This design was run with a modified .lib file in place of the original IHP SG13G2 PDK's. Gate delays, capacitances and power were changed (see the excerpt below), so these are not the results of the original IHP SG13G2. The PDK's .lef, .gds and wire RC files are unchanged.

File: config.mk
export PLATFORM = ihp-sg13g2
export DESIGN_NAME = ps2_keyboard
export DESIGN_NICKNAME = d
export VERILOG_FILES = /design/src/rtl/ps2_pkg.sv /design/src/rtl/ps2_sync_edge.sv /design/src/rtl/ps2_keyboard.sv
export SDC_FILE = /design/constraint.sdc
export NUM_CORES = 1
export LEC_CHECK = 0
export BUFFER_PORTS_ARGS = -buffer_cell sg13g2_buf_2
export CAP_MARGIN = 20
export CORE_UTILIZATION = 52
export DETAILED_ROUTE_END_ITERATION = 8
export LIB_FILES = /design/modified/sg13g2_stdcell_typ_1p20V_25C.lib
export PLACE_DENSITY = 0.76
export SETUP_SLACK_MARGIN = 0.02
export SKIP_CTS_REPAIR_TIMING = 1
export SYNTH_ARGS = -nofsm -noshare
export SYNTH_HDL_FRONTEND = slang
export SYNTH_HIERARCHICAL = 1
export SYNTH_SLANG_ARGS = --single-unit
File: constraint.sdc
create_clock -name ram_clock -period 1 [get_ports ram_clock]
set_input_delay 0.2 -clock ram_clock [delete_from_list [all_inputs] [get_ports ram_clock]]
set_output_delay 0.2 -clock ram_clock [all_outputs]
set_load 0.02 [all_outputs]
File: src/rtl/ps2_pkg.sv
// ps2_pkg: shared state encoding and protocol constants for the PS/2 keyboard receiver
package ps2_pkg;
    typedef enum logic [1:0] {S_IDLE, S_DATA, S_PARITY, S_STOP} ps2_state_t;
    localparam logic [7:0] PS2_BREAK   = 8'hF0;
    localparam logic [7:0] PS2_EXTEND  = 8'hE0;
    localparam int         PS2_EXT_BIT = 7;
endpackage

File: src/rtl/ps2_sync_edge.sv
// ps2_sync_edge: synchronizes ps2_clk/ps2_data into clk and flags ps2_clk falling edges
//   clk        : system clock, rising edge
//   rst        : synchronous active-high reset (all flops preset to 1, the bus idle level)
//   i_ps2_clk  : asynchronous keyboard clock
//   i_ps2_data : asynchronous keyboard data
//   o_fall     : high for one cycle when the synchronized keyboard clock falls
//   o_data     : synchronized keyboard data, aligned with o_fall
module ps2_sync_edge (
    input  logic clk,
    input  logic rst,
    input  logic i_ps2_clk,
    input  logic i_ps2_data,
    output logic o_fall,
    output logic o_data
);
    logic r_clk_s1, r_clk_s2, r_clk_hist, r_dat_s1, r_dat_s2;

    always_ff @(posedge clk) begin
        if (rst) begin
            {r_clk_s1, r_clk_s2, r_clk_hist, r_dat_s1, r_dat_s2} <= 5'b11111;
        end else begin
            r_clk_s1   <= i_ps2_clk;
            r_clk_s2   <= r_clk_s1;
            r_clk_hist <= r_clk_s2;
            r_dat_s1   <= i_ps2_data;
            r_dat_s2   <= r_dat_s1;
        end
    end

    assign o_fall = r_clk_hist & ~r_clk_s2;
    assign o_data = r_dat_s2;
endmodule

File: src/rtl/ps2_keyboard.sv
// ps2_keyboard: PS/2 frame receiver with make/break/extended key tracking
//   ram_clock     : sole clock, rising edge
//   reset         : synchronous active-high reset
//   ps2_clk       : asynchronous keyboard clock, idle high
//   ps2_data      : asynchronous keyboard data, idle high
//   keypress_data : code of the held key ({ext, byte[6:0]} for extended keys), 0 when none
//   scan_valid    : one-cycle pulse per good byte
//   scan_byte     : last good byte
//   frame_error   : one-cycle pulse per discarded frame
// Optional PS2_TIMEOUT_EN: abort a frame stalled for TIMEOUT_CYCLES cycles.
module ps2_keyboard
    import ps2_pkg::*;
#(
    parameter int KEYPRESS_DATA_WIDTH = 8,
    parameter int TIMEOUT_CYCLES      = 50000
) (
    input  logic                           ram_clock,
    input  logic                           reset,
    input  logic                           ps2_clk,
    input  logic                           ps2_data,
    output logic [KEYPRESS_DATA_WIDTH-1:0] keypress_data,
    output logic                           scan_valid,
    output logic [7:0]                     scan_byte,
    output logic                           frame_error
);
    ps2_state_t r_state, w_next;
    logic [2:0] r_cnt;
    logic [7:0] r_shift, r_key, r_scan_byte, w_code;
    logic       r_parity, r_ext, r_brk, r_valid, r_err;
    logic       w_fall, w_data, w_stop, w_good, w_bad, w_timeout;

    ps2_sync_edge u_sync (
        .clk        (ram_clock),
        .rst        (reset),
        .i_ps2_clk  (ps2_clk),
        .i_ps2_data (ps2_data),
        .o_fall     (w_fall),
        .o_data     (w_data)
    );

`ifdef PS2_TIMEOUT_EN
    logic [31:0] r_tmo;

    always_ff @(posedge ram_clock) begin
        if (reset) r_tmo <= '0;
        else       r_tmo <= (w_fall || r_state == S_IDLE) ? '0 : r_tmo + 32'd1;
    end

    assign w_timeout = (r_state != S_IDLE) && (r_tmo == 32'(TIMEOUT_CYCLES - 1));
`else
    assign w_timeout = 1'b0;
`endif

    // Good frame: stop bit high and odd parity over data plus parity bit
    assign w_stop = w_fall && (r_state == S_STOP);
    assign w_good = w_stop && w_data && (^{r_parity, r_shift});
    assign w_bad  = (w_stop && !w_good) || w_timeout;
    assign w_code = r_ext ? (r_shift | (8'd1 << PS2_EXT_BIT)) : r_shift;

    always_comb begin
        w_next = r_state;
        if (w_timeout)  w_next = S_IDLE;
        else if (w_fall) begin
            case (r_state)
                S_IDLE:   w_next = w_data ? S_IDLE : S_DATA;
                S_DATA:   w_next = (r_cnt == 3'd7) ? S_PARITY : S_DATA;
                S_PARITY: w_next = S_STOP;
                default:  w_next = S_IDLE;
            endcase
        end
    end

    always_ff @(posedge ram_clock) begin
        if (reset) begin
            r_state     <= S_IDLE;
            r_cnt       <= '0;
            r_shift     <= '0;
            r_parity    <= 1'b0;
            r_ext       <= 1'b0;
            r_brk       <= 1'b0;
            r_key       <= '0;
            r_scan_byte <= '0;
            r_valid     <= 1'b0;
            r_err       <= 1'b0;
        end else begin
            r_state <= w_next;
            r_valid <= w_good;
            r_err   <= w_bad;
            if (w_fall && r_state == S_IDLE) r_cnt <= '0;
            if (w_fall && r_state == S_DATA) begin
                r_shift <= {w_data, r_shift[7:1]};
                r_cnt   <= r_cnt + 3'd1;
            end
            if (w_fall && r_state == S_PARITY) r_parity <= w_data;
            if (w_bad) begin
                r_ext <= 1'b0;
                r_brk <= 1'b0;
            end
            if (w_good) begin
                r_scan_byte <= r_shift;
                if (r_shift == PS2_EXTEND)     r_ext <= 1'b1;
                else if (r_shift == PS2_BREAK) r_brk <= 1'b1;
                else begin
                    r_ext <= 1'b0;
                    r_brk <= 1'b0;
                    // Release only clears the key it names; a stale release is ignored
                    if (!r_brk)               r_key <= w_code;
                    else if (w_code == r_key) r_key <= '0;
                end
            end
        end
    end

    assign keypress_data = KEYPRESS_DATA_WIDTH'(r_key);
    assign scan_valid    = r_valid;
    assign scan_byte     = r_scan_byte;
    assign frame_error   = r_err;
endmodule

File: ihp-sg13g2_excerpts/config.mk
# From ihp-sg13g2/config.mk (excerpt)
# The design's config.mk overrides what is set with ?=.
export DONT_USE_CELLS += \
sg13g2_lgcp_1 \
sg13g2_sighold \
sg13g2_slgcp_1 \
sg13g2_dfrbp_2
export MIN_ROUTING_LAYER    ?= Metal2
export MAX_ROUTING_LAYER    ?= Metal5
File: ihp-sg13g2_excerpts/tech.lef
# From ihp-sg13g2/lef/sg13g2_tech.lef (excerpt)
LAYER Metal1
  TYPE ROUTING ;
  DIRECTION HORIZONTAL ;
  PITCH 0.42 ;
  WIDTH 0.16 ;
END Metal1
LAYER Metal2
  TYPE ROUTING ;
  DIRECTION VERTICAL ;
  PITCH 0.48 ;
  WIDTH 0.20 ;
END Metal2
LAYER Metal3
  TYPE ROUTING ;
  DIRECTION HORIZONTAL ;
  PITCH 0.42 ;
  WIDTH 0.20 ;
END Metal3
LAYER Metal4
  TYPE ROUTING ;
  DIRECTION VERTICAL ;
  PITCH 0.48 ;
  WIDTH 0.20 ;
END Metal4
LAYER Metal5
  TYPE ROUTING ;
  DIRECTION HORIZONTAL ;
  PITCH 0.42 ;
  WIDTH 0.20 ;
END Metal5
# From ihp-sg13g2/lef/sg13g2_stdcell.lef (excerpt)
SITE CoreSite
  CLASS CORE ;
  SIZE 0.48 BY 3.78 ;
END CoreSite
File: ihp-sg13g2_excerpts/setRC.tcl
# From ihp-sg13g2/setRC.tcl (excerpt)
# Resistance in kohm and capacitance in pF, per um of wire. Final timing uses extracted values instead.
set_layer_rc -layer Metal2 -resistance 2.53519E-03 -capacitance 1.69121E-04
set_layer_rc -layer Metal3 -resistance 1.54329E-03 -capacitance 1.82832E-04
set_layer_rc -layer Metal4 -resistance 6.31424E-04 -capacitance 1.66454E-04
set_layer_rc -layer Metal5 -resistance 6.84051E-04 -capacitance 8.57431E-05
set_wire_rc -signal -resistance 2.07259E-03 -capacitance 1.73072E-04
set_wire_rc -clock -resistance 2.48603E-03 -capacitance 1.44812E-04
File: ihp-sg13g2_excerpts/modified/cells.lib
/* modified .lib: these are not the original PDK's values */
/* Excerpt of the modified library that the flow read. It holds, for a selection of cell families,
   the type with the most total area after synthesis of the first run. Some cells of the worst setup
   path after layout of the first run are included. Some of that path's arcs have their delay table,
   with only the index points near the path's slews and loads. Of an arc's conditions, only those
   that set its delay on the path are kept. The other tables are samples, cut to their first index
   points. Everything else is left out. */
/* /design/modified/sg13g2_stdcell_typ_1p20V_25C.lib (modified) */
library (sg13g2_stdcell_typ_1p20V_25C) {
  delay_model : table_lookup;
  capacitive_load_unit (1,pf);
  leakage_power_unit : "1pW";
  time_unit : "1ns";
  voltage_unit : "1V";
  nom_voltage : 1.2;
  power_lut_template (POWER_7x7ds1) {
    variable_1 : input_transition_time;
    variable_2 : total_output_net_capacitance;
  }
  lu_table_template (TIMING_DELAY_7x7ds1) {
    variable_1 : input_net_transition;
    variable_2 : total_output_net_capacitance;
  }
  power_lut_template (passive_POWER_7x1ds1) {
    variable_1 : input_transition_time;
  }
  cell (sg13g2_a21o_1) {
    area : 12.7008;
    pin (X) {
      direction : "output";
      function : "((A1*A2)+B1)";
      timing () {
        related_pin : "B1";
        timing_sense : positive_unate;
        timing_type : combinational;
        when : "(A1 * !A2)";
        cell_fall (TIMING_DELAY_7x7ds1) {
          index_1 ("0.0186, 0.0966");
          index_2 ("0.001, 0.0234, 0.039");
          values ( \
            "0.0712108, 0.122255, 0.150654", \
            "0.0968145, 0.148153, 0.176803" \
          );
        }
      }
    }
    pin (A1) {
      direction : "input";
      capacitance : 0.00220124;
    }
    pin (A2) {
      direction : "input";
      capacitance : 0.00227395;
    }
    pin (B1) {
      direction : "input";
      capacitance : 0.00213162;
    }
  }
  cell (sg13g2_a21oi_1) {
    area : 9.072;
    cell_leakage_power : 129.359;
    pin (Y) {
      direction : "output";
      function : "!((A1*A2)+B1)";
      internal_power () {
        related_pin : "B1";
        rise_power (POWER_7x7ds1) {
          index_1 ("0.0186, 0.0966");
          index_2 ("0.001, 0.0234, 0.039");
          values ( \
            "0.00339536, 0.00407281, 0.00401031", \
            "0.00330536, 0.00369602, 0.00376873" \
          );
        }
      }
    }
    pin (A1) {
      direction : "input";
      capacitance : 0.00244128;
    }
    pin (A2) {
      direction : "input";
      capacitance : 0.00247009;
    }
    pin (B1) {
      direction : "input";
      capacitance : 0.00233141;
    }
  }
  cell (sg13g2_and4_1) {
    area : 14.5152;
    cell_leakage_power : 247.612;
    pin (X) {
      direction : "output";
      function : "(A*B*C*D)";
    }
    pin (A) {
      direction : "input";
      capacitance : 0.00187212;
    }
    pin (B) {
      direction : "input";
      capacitance : 0.00197167;
    }
    pin (C) {
      direction : "input";
      capacitance : 0.00196804;
    }
    pin (D) {
      direction : "input";
      capacitance : 0.00197433;
    }
  }
  cell (sg13g2_and4_2) {
    area : 16.3296;
    pin (X) {
      direction : "output";
      function : "(A*B*C*D)";
      timing () {
        related_pin : "A";
        timing_sense : positive_unate;
        timing_type : combinational;
        cell_rise (TIMING_DELAY_7x7ds1) {
          index_1 ("0.0186, 0.0966");
          index_2 ("0.001, 0.0468");
          values ( \
            "0.133734, 0.22727", \
            "0.163772, 0.257514" \
          );
        }
      }
    }
    pin (A) {
      direction : "input";
      capacitance : 0.0018752;
    }
    pin (B) {
      direction : "input";
      capacitance : 0.00196914;
    }
    pin (C) {
      direction : "input";
      capacitance : 0.00196741;
    }
    pin (D) {
      direction : "input";
      capacitance : 0.00197271;
    }
  }
  cell (sg13g2_buf_1) {
    area : 7.2576;
    cell_leakage_power : 150.031;
    pin (X) {
      direction : "output";
      function : "A";
      timing () {
        related_pin : "A";
        timing_sense : positive_unate;
        timing_type : combinational;
        cell_rise (TIMING_DELAY_7x7ds1) {
          index_1 ("0.0966, 0.174");
          index_2 ("0.001, 0.0234, 0.039");
          values ( \
            "0.0763364, 0.13729, 0.177445", \
            "0.095485, 0.157117, 0.197196" \
          );
        }
      }
    }
    pin (A) {
      direction : "input";
      capacitance : 0.00212759;
    }
  }
  cell (sg13g2_dfrbpq_1) {
    area : 48.9888;
    cell_leakage_power : 581.988;
    pin (Q) {
      direction : "output";
      function : "IQ";
    }
    pin (CLK) {
      direction : "input";
      capacitance : 0.00276968;
      internal_power () {
        rise_power (passive_POWER_7x1ds1) {
          index_1 ("0.0186, 0.0966");
          values ( \
            "0.0104945, 0.0101275" \
          );
        }
      }
    }
    pin (D) {
      direction : "input";
      capacitance : 0.00141962;
    }
    pin (RESET_B) {
      direction : "input";
      capacitance : 0.00508666;
    }
    ff (IQ,IQN) {
      clear : "RESET_B'";
      clocked_on : "CLK";
      next_state : "D";
    }
  }
  cell (sg13g2_dfrbpq_2) {
    area : 50.8032;
    pin (Q) {
      direction : "output";
      function : "IQ";
      timing () {
        related_pin : "CLK";
        timing_sense : non_unate;
        timing_type : rising_edge;
        cell_rise (TIMING_DELAY_7x7ds1) {
          index_1 ("0.0186, 0.0966");
          index_2 ("0.001, 0.0468");
          values ( \
            "0.0904387, 0.129192", \
            "0.110715, 0.149464" \
          );
        }
      }
    }
    pin (CLK) {
      direction : "input";
      capacitance : 0.00277906;
    }
    pin (D) {
      direction : "input";
      capacitance : 0.00142328;
    }
    pin (RESET_B) {
      direction : "input";
      capacitance : 0.00513072;
    }
    ff (IQ,IQN) {
      clear : "RESET_B'";
      clocked_on : "CLK";
      next_state : "D";
    }
  }
  cell (sg13g2_inv_1) {
    area : 5.4432;
    cell_leakage_power : 134.827;
    pin (Y) {
      direction : "output";
      function : "!(A)";
      timing () {
        related_pin : "A";
        timing_sense : negative_unate;
        timing_type : combinational;
        cell_rise (TIMING_DELAY_7x7ds1) {
          index_1 ("0.0186, 0.0966, 0.174");
          index_2 ("0.001, 0.0234");
          values ( \
            "0.0183026, 0.0755582", \
            "0.0354517, 0.113367", \
            "0.0440188, 0.143317" \
          );
        }
      }
    }
    pin (A) {
      direction : "input";
      capacitance : 0.00309685;
    }
  }
  cell (sg13g2_mux2_1) {
    area : 18.144;
    cell_leakage_power : 293.143;
    pin (X) {
      direction : "output";
      function : "(!S*A0)+(S*A1)";
      timing () {
        related_pin : "A0";
        timing_sense : positive_unate;
        timing_type : combinational;
        cell_rise (TIMING_DELAY_7x7ds1) {
          index_1 ("0.0186, 0.0966, 0.174");
          index_2 ("0.001, 0.0234");
          values ( \
            "0.0412141, 0.0780547", \
            "0.0597405, 0.0967547", \
            "0.0723476, 0.109828" \
          );
        }
      }
      internal_power () {
        related_pin : "S";
        rise_power (POWER_7x7ds1) {
          index_1 ("0.0186, 0.0966, 0.174");
          index_2 ("0.001, 0.0234, 0.039");
          values ( \
            "0.0108014, 0.0112543, 0.011287", \
            "0.0106927, 0.0111226, 0.0111921", \
            "0.0106555, 0.0110012, 0.0110745" \
          );
        }
      }
    }
    pin (A0) {
      direction : "input";
      capacitance : 0.00250249;
    }
    pin (A1) {
      direction : "input";
      capacitance : 0.00259615;
    }
    pin (S) {
      direction : "input";
      capacitance : 0.00454528;
    }
  }
  cell (sg13g2_nand2_1) {
    area : 7.2576;
    cell_leakage_power : 121.056;
    pin (Y) {
      direction : "output";
      function : "!(A*B)";
      timing () {
        related_pin : "A";
        timing_sense : negative_unate;
        timing_type : combinational;
        cell_rise (TIMING_DELAY_7x7ds1) {
          index_1 ("0.0186, 0.0966");
          index_2 ("0.001, 0.0234, 0.039");
          values ( \
            "0.0186288, 0.0712254, 0.106679", \
            "0.0358386, 0.106201, 0.142919" \
          );
        }
      }
    }
    pin (A) {
      direction : "input";
      capacitance : 0.00303023;
    }
    pin (B) {
      direction : "input";
      capacitance : 0.00312703;
    }
  }
  cell (sg13g2_nor2b_1) {
    area : 9.072;
    cell_leakage_power : 225.346;
    pin (Y) {
      direction : "output";
      function : "!(A+!B_N)";
    }
    pin (A) {
      direction : "input";
      capacitance : 0.00257266;
    }
    pin (B_N) {
      direction : "input";
      capacitance : 0.00199402;
    }
  }
  cell (sg13g2_nor3_1) {
    area : 9.072;
    pin (Y) {
      direction : "output";
      function : "!(A+B+C)";
      timing () {
        related_pin : "C";
        timing_sense : negative_unate;
        timing_type : combinational;
        cell_fall (TIMING_DELAY_7x7ds1) {
          index_1 ("0.0186, 0.0966, 0.174, 0.3294");
          index_2 ("0.001, 0.0234");
          values ( \
            "0.0214777, 0.0659763", \
            "0.0426811, 0.107499", \
            "0.0538293, 0.138408", \
            "0.0676785, 0.18441" \
          );
        }
      }
    }
    pin (A) {
      direction : "input";
      capacitance : 0.00264966;
    }
    pin (B) {
      direction : "input";
      capacitance : 0.00265959;
    }
    pin (C) {
      direction : "input";
      capacitance : 0.00255091;
    }
  }
  cell (sg13g2_o21ai_1) {
    area : 9.072;
    cell_leakage_power : 153.234;
    pin (Y) {
      direction : "output";
      function : "!((A1+A2)*B1)";
      timing () {
        related_pin : "A1";
        timing_sense : negative_unate;
        timing_type : combinational;
        cell_rise (TIMING_DELAY_7x7ds1) {
          index_1 ("0.0186, 0.0966");
          index_2 ("0.001, 0.0234");
          values ( \
            "0.043447, 0.145358", \
            "0.0619764, 0.166421" \
          );
        }
      }
    }
    pin (A1) {
      direction : "input";
      capacitance : 0.00276467;
    }
    pin (A2) {
      direction : "input";
      capacitance : 0.00273929;
    }
    pin (B1) {
      direction : "input";
      capacitance : 0.0026319;
    }
  }
  cell (sg13g2_or2_1) {
    area : 9.072;
    cell_leakage_power : 221.747;
    pin (X) {
      direction : "output";
      function : "(A+B)";
      timing () {
        related_pin : "A";
        timing_sense : positive_unate;
        timing_type : combinational;
        cell_rise (TIMING_DELAY_7x7ds1) {
          index_1 ("0.0186, 0.0966");
          index_2 ("0.001, 0.0234");
          values ( \
            "0.035511, 0.0770748", \
            "0.0589242, 0.100818" \
          );
        }
      }
    }
    pin (A) {
      direction : "input";
      capacitance : 0.00271563;
    }
    pin (B) {
      direction : "input";
      capacitance : 0.00252683;
    }
  }
  cell (sg13g2_tiehi) {
    area : 7.2576;
    cell_leakage_power : 103.358;
    pin (L_HI) {
      direction : "output";
      function : "1";
    }
  }
  cell (sg13g2_xor2_1) {
    area : 14.5152;
    cell_leakage_power : 249.503;
    pin (X) {
      direction : "output";
      function : "(A^B)";
      timing () {
        related_pin : "A";
        timing_sense : positive_unate;
        timing_type : combinational;
        when : "!B";
        cell_rise (TIMING_DELAY_7x7ds1) {
          index_1 ("0.0186, 0.0966, 0.174, 0.3294");
          index_2 ("0.001, 0.0234");
          values ( \
            "0.0610601, 0.174794", \
            "0.0923967, 0.205555", \
            "0.11357, 0.226191", \
            "0.144784, 0.256786" \
          );
        }
      }
    }
    pin (A) {
      direction : "input";
      capacitance : 0.00517074;
    }
    pin (B) {
      direction : "input";
      capacitance : 0.00462205;
    }
  }
}
# results with the modified .lib
# Cells and area after synthesis of the first run, for the excerpt's cell types
# cell_type count area_um2
set synth_cell_usage {}
lappend synth_cell_usage {dfrbpq_1 39 1910.6}
lappend synth_cell_usage {a21oi_1 20 181.4}
lappend synth_cell_usage {mux2_1 10 181.4}
lappend synth_cell_usage {nand2_1 25 181.4}
lappend synth_cell_usage {xor2_1 9 130.6}
lappend synth_cell_usage {nor2b_1 12 108.9}
lappend synth_cell_usage {a21o_1 8 101.6}
lappend synth_cell_usage {nor3_1 10 90.7}
lappend synth_cell_usage {inv_1 13 70.8}
lappend synth_cell_usage {or2_1 7 63.5}
lappend synth_cell_usage {buf_1 5 36.3}
lappend synth_cell_usage {o21ai_1 2 18.1}
lappend synth_cell_usage {and4_1 1 14.5}
lappend synth_cell_usage {tiehi 2 14.5}
lappend synth_cell_usage {{types not in the excerpt (15)} 43 491.7}
lappend synth_cell_usage {{all cells} 206 3596.1}

# Worst setup path after layout of the first run, arc by arc
# Loads are pin plus wire capacitance. Wire resistance can move a delay away from a plain table lookup.
dict set report layout_launch {
  kind {flip-flop to flip-flop}
  launch_clock_arrival_ns 0.1967
}
# cell_type arc edges wire_delay_in_ns input_transition_ns fanout output_load_pF cell_delay_ns t_out_ns
set layout_arcs {}
lappend layout_arcs {dfrbpq_2 {CLK -> Q} {rise -> rise} 0.0000 0.0356 3 0.0117 0.1039 0.3006}
lappend layout_arcs {xor2_1 {B -> X} {rise -> rise} 0.0001 0.0204 2 0.0131 0.1232 0.4239}
lappend layout_arcs {xor2_1 {A -> X} {rise -> rise} 0.0001 0.1113 4 0.0196 0.1900 0.6140}
lappend layout_arcs {buf_1 {A -> X} {rise -> rise} 0.0001 0.1585 2 0.0120 0.1219 0.7360}
lappend layout_arcs {a21oi_1 {B1 -> Y} {rise -> fall} 0.0001 0.0555 1 0.0041 0.0327 0.7689}
lappend layout_arcs {o21ai_1 {A1 -> Y} {fall -> rise} 0.0000 0.0390 2 0.0107 0.0926 0.8615}
lappend layout_arcs {and4_2 {A -> X} {rise -> rise} 0.0002 0.0887 8 0.0387 0.2371 1.0987}
lappend layout_arcs {nor3_1 {C -> Y} {rise -> fall} 0.0011 0.1075 1 0.0061 0.0595 1.1594}
lappend layout_arcs {a21o_1 {B1 -> X} {fall -> fall} 0.0001 0.0458 1 0.0039 0.0867 1.2461}
dict set report layout_path_end {
  arrival_ns 1.2461
  required_time_ns 1.1428
  slack_ns -0.1034
}

# results with the modified .lib
==> metrics, run 1 <==
Initial Utilization 54.9%; worst vdd ir approximately 5500 uV; Final setup viols 20; gp weighted congestion 0.467; CP bufs+invs 1; Syn Area/Cell approximately 17 um2; Slew Viols, Final 0; Area Growth Syn to Fin 26.2%; fin crit period 1.10 ns; failing checks setup timing; worst setup margin -0.103 ns; IO Port Bufs 21; Congestion Overflow GR 0; tap cells 0; Slew @ Worst Pin 0.173 ns; post-DR vias/cell around 5.4; Max Freq 0.906 GHz; WHS 0.112 ns; cell row count 21; critical-path cell list xor2_1, xor2_1, buf_1, a21oi_1, o21ai_1, and4_2, nor3_1, a21o_1; DR top layer Metal4; layout cell share with drive strength beyond 1 between 10% and 20%; Clock Tree Root buf_4; nets@finish 316; flops & latches, synth 39; routed length on Metal2 about 3.6 mm; cell area after synthesis ~3600 um2; clock latency at the later pin of the worst-skew pair 0.20 ns; top_reg_cell synth dfrbpq_1; Max stage delay on crit path 0.24 ns; # IOs 22; type of the most critical hold path input port to register; pins over their fanout limit 0; initial DRC count 59; core box area 6550 um2; Antenna Cells 0; Slowest cell on crit path and4_2; top-count cell post-synth dfrbpq_1; full die area ~14000 um2; vias in the first global route 1614; CP arrival 1.25 ns; TritonCTS Buffers 9; total number of vias 1673; clock transition at the registers of the reported paths ~0.04 ns; Multi-input gate area about 1600 um2; Max-Slew Margin vs Limit 93.1%; Initial DRT Pass Iterations 4; # H-tree levels 3; Post-DP HPWL 4.81 mm; initial antenna violation count 0; number of max-cap violations 0; Metal4 wire len approximately 310 um; global-route wire length before repair 9.88 mm; Worst EP required 1.14 ns; DRC Markers 0; chip width 118 um; Synth Instances ~210; clock sink count 39; setup repair after global routing missed its margin yes; routed wire length ~6.6 mm; top cells by area, synth dfrbpq_1, a21oi_1, mux2_1, nand2_1, xor2_1; WL Metal3 roughly 2.7 mm; Fill cells ~320; CP top delay family XOR/XNOR gates; YS warnings 4; clock skew 0.00562 ns; most frequent CP cell xor2_1; leakage power ~240 nW; Seq/Total Area, Yosys 53.1%; drt wl/cell 21.2 um; CP Max Fanout 8; internal reg-to-reg setup slack -0.10 ns; pin count of the biggest net entering global routing 9; pre-CTS WS -0.111 ns; status finished with violations; register area approximately 1900 um2; Netlist cell types 29; total global-route track usage 6.57%; crit path capture type register; Startpoint Class register; critical path class register to register; post-route clock period utilization 110%; CTS tree done; most frequent cells after synthesis dfrbpq_1, nand2_1, a21oi_1; CTS max path bufs 2; final hold viol count 0; Pwr Density 610 nW/um2; Final Core Density 69.3%; die extent in y 118 um; area leader, netlist dfrbpq_1; share of the synthesized area in the top cell type 53.1%; Final ANT Viol Nets 0
[power breakdown]
| group | switching, mW | internal (mW) |
|---|---|---|
| sequential | 0.00357 | 1.99 |
| combinational | 0.0370 | 0.0189 |
| clock | 0.340 | 0.379 |
| total | 0.380 | 2.39 |
[layout by cell type (no fill, tap or decap)]
cell type / count
a21o_1: 8
a21oi_1: 19
a21oi_2: 1
a22oi_1: 1
and2_1: 1
and4_2: 1
buf_1: 36
buf_2: 26
buf_4: 11
buf_8: 2
dfrbpq_1: 36
dfrbpq_2: 3
inv_1: 14
mux2_1: 10
nand2_1: 25
nand2b_1: 7
nand3_1: 2
nand3b_1: 2
nand4_1: 3
nor2_1: 7
nor2_2: 1
nor2b_1: 9
nor2b_2: 4
nor3_1: 10
nor4_1: 1
nor4_2: 3
o21ai_1: 2
or2_1: 7
or4_1: 3
tiehi: 39
xnor2_1: 8
xor2_1: 9
[final cells by class]
class	count	share of cell area [%]
Sequential cell	39	42.2
Multi-Input combinational cell	144	34.4
Timing Repair Buffer	66	12.6
Tie cell	39	6.24
Clock buffer	9	2.88
Inverter	13	1.56
Clock inverter	1	0.120
[metal layers]
metal,vias to the layer above,track usage (%)
Metal4,0,0.410
Metal3,51,9.30
Metal2,732,17.7
Metal1,890,-
Metal5,-,0
[metrics by stage]
step           cell area, um2  std cells  setup TNS [ns]  total power, mW
2_1_floorplan            3860        243               0             2.05
3_3_place_gp             4270        290           -1.08             2.07
3_5_place_dp             4270        290           -1.59             2.07
4_1_cts                  4410        300           -1.86             2.78
5_1_grt                  4540        311           -2.86             2.87
6_report                 4540        311           -1.61             2.77
[state kept, by name, indices dropped and copies added (netlist names), 2 cells and up]
signal and cells:
keypress_data 8, r_shift 8, scan_byte 8, r_cnt 3
r_state 2
[path summary, 6_finish.rpt]
| kind | startpoint | depth (start not counted) | end |
|---|---|---|---|
| max reg2reg | r_shift[3] | 8 | keypress_data[3] |
| min | ps2_clk | 2 | u_sync/r_clk_s1 |
| min reg2reg | u_sync/r_dat_s1 | 1 | u_sync/o_data |
| max | r_shift[3] | 8 | keypress_data[3] |
[logic make-up after synthesis]
group	share of synthesized area, %
simple gates	21.6
flops	53.1
compound gates	8.68
buf+inv	4.29
xor+xnor	6.86
mux	5.05
other cells	0.404
[worst reg2reg max path, stage delays in order (launching register included)]
cell and delay [ns]:
dfrbpq_2 0.10, xor2_1 0.12, xor2_1 0.19, buf_1 0.12
a21oi_1 0.03, o21ai_1 0.09, and4_2 0.24, nor3_1 0.06
a21o_1 0.09
No activity file was read; power rests on OpenSTA's default activity.
==> run 2, diff against run 1 <==
- CORE_ASPECT_RATIO: default -> 2
- CORE_UTILIZATION: 52 -> 40
- PLACE_DENSITY: 0.76 -> 0.6
# results with the modified .lib
==> metrics, run 2 (synthesis gave the netlist of run 1 again) <==
Startpoint Class register; initial antenna violation count 0 (unchanged); Initial Utilization 40.7% (-14 points); clock skew 0.00511 ns (-0.000509 ns); number of max-cap violations 0 (unchanged); Switch Pwr 399 uW (+4.8%); Stages on worst setup path 8 (unchanged); CP bufs+invs 1 (unchanged); CP arrival 1.19 ns (-0.06 ns); leading cell type in the layout, fill and taps excluded tiehi; Comb pwr share 2.0% (about the same); layout cell share with drive strength beyond 1 17.0% (+0.33 points); leakage power 485 nW (+100%); Slowest cell on crit path and4_2; post-route clock period utilization 104% (-6.4 points); CTS max path bufs 2 (unchanged); Worst Setup EP keypress_data[5]; # IOs 22 (unchanged); Slew @ Worst Pin 0.177 ns (+0.00459 ns); cell row count 35 (+67%); Post-DP HPWL 5.08 mm (+5.5%); Pwr Density 619 nW/um2 (+1.4%); fin crit period 1.04 ns (-0.0638 ns); initial DRC count 101 (+71%); Max-Slew Margin vs Limit 92.9% (-0.18 points); core box area 8830 um2 (+35%); type of the most critical hold path input port to register; switching share of power 14.3% (+0.57 points); pin count of the biggest net entering global routing 9 (unchanged); Worst EP required 1.15 ns (about the same); pre-CTS WS -0.0472 ns (+0.0641 ns); Slew Viols, Final 0 (unchanged); full die area 17300 um2 (+24%); total number of vias 1596 (-4.6%); Fill cells 531 (+68%); drt wl/cell 21.4 um (+1.1%); gp weighted congestion 0.482 (+3.3%); clock latency at the later pin of the worst-skew pair 0.21 ns (about the same); Final Core Density 51.0% (-18 points); crit path capture type register; worst setup margin -0.0396 ns (+0.0638 ns); CP Max Fanout 8 (unchanged); Clock Tree Root buf_4; clock transition at the registers of the reported paths 0.04 ns (about the same); routed length on Metal2 4.07 mm (+13%); Max Freq 0.962 GHz (+6.1%); setup repair after global routing missed its margin yes; worst-case reg-to-reg path depth 8 (unchanged); Internal 2.39 mW (about the same); Area Growth Syn to Fin 25.2%; status finished with violations; CTS tree done; DR top layer Metal4; Congestion Overflow GR 0 (unchanged); Flop pwr share 71.6% (-0.4 points); setup TNS -0.304 ns (+1.31 ns); clock group share of total power 26.4% (+0.5 points); IO Port Bufs 21 (unchanged); critical-path cell list xnor2_1, buf_8, nand2b_1, a21oi_1, o21ai_1, and4_2, nor3_1, a21o_1; clock sink count 39 (unchanged); DRC Markers 0 (unchanged); post-DR vias/cell 5.23 (-2.7%); pins over their fanout limit 0 (unchanged); Max stage delay on crit path 0.26 ns (+0.02 ns); TritonCTS Buffers 9 (unchanged); Initial DRT Pass Iterations 4 (unchanged); critical path class register to register; reg-to-reg startpoint r_parity; Multi-input gate area 1550 um2 (-0.35%); routed wire length 6.52 mm (-0.90%); die extent in y 169 um (+43%); # H-tree levels 3 (unchanged); Metal4 wire len 210 um (-33%); internal reg-to-reg setup slack -0.04 ns (+0.06 ns); global-route wire length before repair 10.2 mm (+3.5%); reg2reg end keypress_data[5]; beginning of the worst hold path ps2_clk; vias in the first global route 1584 (-1.9%); Antenna Cells 0 (unchanged); final hold viol count 0 (unchanged); Final ANT Viol Nets 0 (unchanged); WHS 0.107 ns (-0.00522 ns); Final setup viols 14 (-30%); chip width 102 um (-14%); register area 1920 um2 (about the same); CP top delay family simple AND/OR/NAND/NOR gates; WL Metal3 2.24 mm (-16%); nets@finish 310 (-1.9%); most frequent cells in the layout tiehi, dfrbpq_1, buf_1; CP startpoint r_parity; total global-route track usage 5.72% (-0.85 points); tap cells 0 (unchanged); worst vdd ir 4060 uV (-26%); failing checks setup timing
[run 2: cell count changes in the layout (fill, tap and decap cells not counted), sizes merged]
cell / before / now
buf: 75 / 69
[run 2: final cells by class]
cell class / count / share of cell area [%]
clock buffers: 9 / 2.90
clock inverters: 1 / 0.121
inverters: 13 / 1.57
multi-input cells: 144 / 34.5
flip-flops and latches: 39 / 42.6
tie cells: 39 / 6.29
repair buffers: 60 / 12.0
[run 2: power by group through the flow]
stage	clock, mW	sequential (mW)	combinational, mW
after detailed placement	0	2.02	0.0530
after floorplan	0	2.02	0.0348
after CTS	0.764	1.99	0.0531
after global routing	0.825	1.99	0.0637
final	0.737	2.00	0.0553
after global placement	0	2.02	0.0527
[run 2: routing by layer]
metal,GRT usage [%],vias up
Metal1,-,885
Metal2,18.0,675
Metal3,6.59,36
Metal4,0,0
Metal5,0,-
[run 2: per-stage QoR]
step	total power, mW	instances	area [um2]
2_1_floorplan	2.05	243	3860
3_3_place_gp	2.07	295	4320
3_5_place_dp	2.07	295	4320
4_1_cts	2.81	305	4460
5_1_grt	2.88	305	4500
6_report	2.79	305	4500
[run 2: worst min path at each step]
stage	to	cells past startpoint	slack, ns
floorplan	u_sync/o_data	1	0.15
global placement	u_sync/o_data	1	0.15
detailed placement	u_sync/o_data	1	0.15
CTS	u_sync/r_dat_s1	2	0.1
global route	u_sync/r_clk_s1	2	0.08
finish	u_sync/r_clk_s1	2	0.11
==> run 3, diff against run 2 <==
- PLACE_DENSITY: 0.6 -> 0.61
- SLEW_MARGIN: default -> 20
- SYNTH_HIERARCHICAL: 1 -> default
# results with the modified .lib
==> metrics, run 3 <==
post-route clock period utilization 92.1% (-12 points); reg-to-reg startpoint r_shift[3]; Seq/Total Area, Yosys 55.0% (+1.9 points); # H-tree levels 3 (unchanged); Flop pwr share 72.2% (+0.6 points); Final ANT Viol Nets 0 (unchanged); clock group share of total power 25.9% (-0.5 points); critical-path cell list xnor2_1, xnor2_1, xnor2_1, mux2_1, nand3b_1, buf_4, mux2_1; Internal 2.39 mW (-0.12%); Startpoint Class register; vias in the first global route 1356 (-14%); IO Port Bufs 21 (unchanged); routed wire length 5.99 mm (-8.2%); post-DR vias/cell 5.28 (+0.96%); reg2reg end keypress_data[1]; crit path capture type register; switching share of power 13.7% (-0.62 points); clock transition at the registers of the reported paths 0.04 ns (about the same); number of max-cap violations 0 (unchanged); register area 1910 um2 (-0.28%); worst vdd ir 5080 uV (+25%); CP arrival 1.06 ns (-0.13 ns); Congestion Overflow GR 0 (unchanged); Metal4 wire len 330 um (+57%); leading cell type in the layout, fill and taps excluded tiehi; Antenna Cells 0 (unchanged); TritonCTS Buffers 9 (unchanged); gp weighted congestion 0.449 (-6.8%); share of the synthesized area in the top cell type 55.0% (+1.9 points); Metal4 Usage GRT 0% (unchanged); initial antenna violation count 0 (unchanged); # IOs 22 (unchanged); Power Total 2.77 mW (-0.83%); flops & latches, synth 39 (unchanged); final hold viol count 0 (unchanged); worst setup margin 0.0792 ns (+0.119 ns); CTS tree done; Synth Instances 188 (-8.7%); global-route wire length before repair 9.30 mm (-9.0%); total number of vias 1400 (-12%); Multi-input gate area 1470 um2 (-5.6%); Max-Slew Margin vs Limit 91.4% (-1.6 points); DP Area 3980 um2 (-7.9%); setup TNS 0 ns (+0.304 ns); top-count cell post-synth dfrbpq_1; fin crit period 0.921 ns (-0.119 ns); clock sink count 39 (unchanged); Metal3 Use GR 5.84% (-0.76 points); internal reg-to-reg setup slack 0.08 ns (+0.12 ns); DRC Markers 0 (unchanged); Slew @ Worst Pin 0.217 ns (+0.0395 ns); setup repair after global routing missed its margin no; most frequent cells in the layout tiehi, dfrbpq_1, buf_2; GRT Max-Usage Layer Metal2; Initial DRT Pass Iterations 4 (unchanged); Switch Pwr 378 uW (-5.1%); top_reg_cell synth dfrbpq_1; Metal2 Track Usage GR 17.1% (-0.94 points); cell area after synthesis 3470 um2 (-3.4%); Max stage delay on crit path 0.15 ns (-0.11 ns); Pwr Density 668 nW/um2 (+8.0%); tap cells 0 (unchanged); Worst Setup EP keypress_data[1]; cell row count 34 (-2.9%); WL Metal3 1.89 mm (-15%); Comb pwr share 1.9% (about the same); drt wl/cell 22.6 um (+5.7%); critical path class register to register; chip width 101 um (-1.1%); leakage power 472 nW (-2.7%); Netlist cell types 26 (-10%); status finished clean; Slew Viols, Final 0 (unchanged); WHS 0.111 ns (+0.00480 ns); core box area 8390 um2 (-5.0%); clock latency at the later pin of the worst-skew pair 0.20 ns (about the same); top cells by area, synth dfrbpq_1, mux2_1, xnor2_1, nor2b_1, a21oi_1; pre-CTS WS 0.0588 ns (+0.106 ns); initial DRC count 109 (+7.9%); clock skew 0.00460 ns (-0.000514 ns); CTS max path bufs 2 (unchanged); total global-route track usage 5.32% (-0.40 points); pins over their fanout limit 0 (unchanged); CP startpoint r_shift[3]; Post-DP HPWL 4.71 mm (-7.4%); Area Growth Syn to Fin 19.1%; die extent in y 167 um (-1.4%); type of the most critical hold path input port to register; layout cell share with drive strength beyond 1 13.6% (-3.5 points); worst-case reg-to-reg path depth 7 (-1); fin area 4140 um2 (-8.1%); most frequent CP cell xnor2_1; Worst EP required 1.14 ns (about the same); full die area 16800 um2 (-2.5%); Fill cells 522 (-1.7%); pin count of the biggest net entering global routing 9 (unchanged); Initial Utilization 41.4% (+0.67 points); YS warnings 1 (-3); Final setup viols 0 (-14); Slowest cell on crit path dfrbpq_1; Syn Area/Cell 18.5 um2 (+5.9%); most frequent cells after synthesis dfrbpq_1, nor2b_1, a21oi_1; Max Freq 1.09 GHz (+13%); area leader, netlist dfrbpq_1; Clock Tree Root buf_4; CP Max Fanout 8 (unchanged); nets@finish 270 (-13%); routed length on Metal2 3.76 mm (-7.5%)
## run 3: changes by cell type in the layout (fill, tap and decap cells not counted), sizes merged, moves of 6 or more
cell    delta
inv       -10
buf       -23
nand2b     -7
o21ai      +8
nand2     -12
nor2b      +7
a21o       -7
and2       +7
mux2       +6
## run 3: through the flow
step | util (%) | instances
floorplan | - | 226
global placement | 47.4 | 254
detailed placement | 47.4 | 254
CTS | 49.1 | 264
global route | 49.3 | 265
finish | 49.3 | 265
## run 3: logic make-up (layout without fill, tap and decap cells)
| kind of cell | Yosys count | count (layout) | synth area share [%] |
|---|---|---|---|
| other | 1 | 39 | 0.209 |
| multiplexers | 16 | 16 | 8.36 |
| AND/OR/NAND/NOR | 76 | 76 | 19.5 |
| buffers and inverters | 11 | 50 | 2.56 |
| AO/OA/AOI/OAI | 29 | 29 | 7.73 |
| XOR/XNOR | 16 | 16 | 6.68 |
| flip-flops | 39 | 39 | 55.0 |
## run 3: worst min path at each step
stage	from	to	slack [ns]	cells after the start
floorplan	u_sync.r_dat_s1	u_sync.o_data	0.15	1
global placement	u_sync.r_dat_s1	u_sync.o_data	0.15	1
detailed placement	u_sync.r_dat_s1	u_sync.o_data	0.15	1
CTS	ps2_data	u_sync.r_dat_s1	0.10	2
global route	ps2_clk	u_sync.r_clk_s1	0.09	2
finish	ps2_data	u_sync.r_dat_s1	0.11	2
## run 3: cell type report
type,instances,share of cell area (%)
sequential,39,46.2
multi-input combinational,137,35.5
timing repair buffer,37,7.76
tie,39,6.84
clock buffer,9,3.16
inverter,3,0.395
clock inverter,1,0.132
## run 3: critical path, delay by kind of cell, from the launching register on
kind / cells / cell delay, ns
XOR/XNOR: 3 / 0.31
buffers and inverters: 1 / 0.10
flip-flops: 1 / 0.15
multiplexers: 2 / 0.20
AND/OR/NAND/NOR: 1 / 0.09
## run 3: metal layers
layer,share of wire (%),up-vias
Metal1,-,781
Metal2,63,578
Metal4,5.5,0
Metal5,0,-
Metal3,32,41
## run 3: power by group through the flow
stage / combinational (mW) / clock [mW] / sequential [mW]
floorplan: 0.0372 / 0 / 2.02
global placement: 0.0522 / 0 / 2.02
detailed placement: 0.0529 / 0 / 2.02
CTS: 0.0532 / 0.739 / 2.00
global route: 0.0633 / 0.797 / 1.99
finish: 0.0537 / 0.716 / 2.00
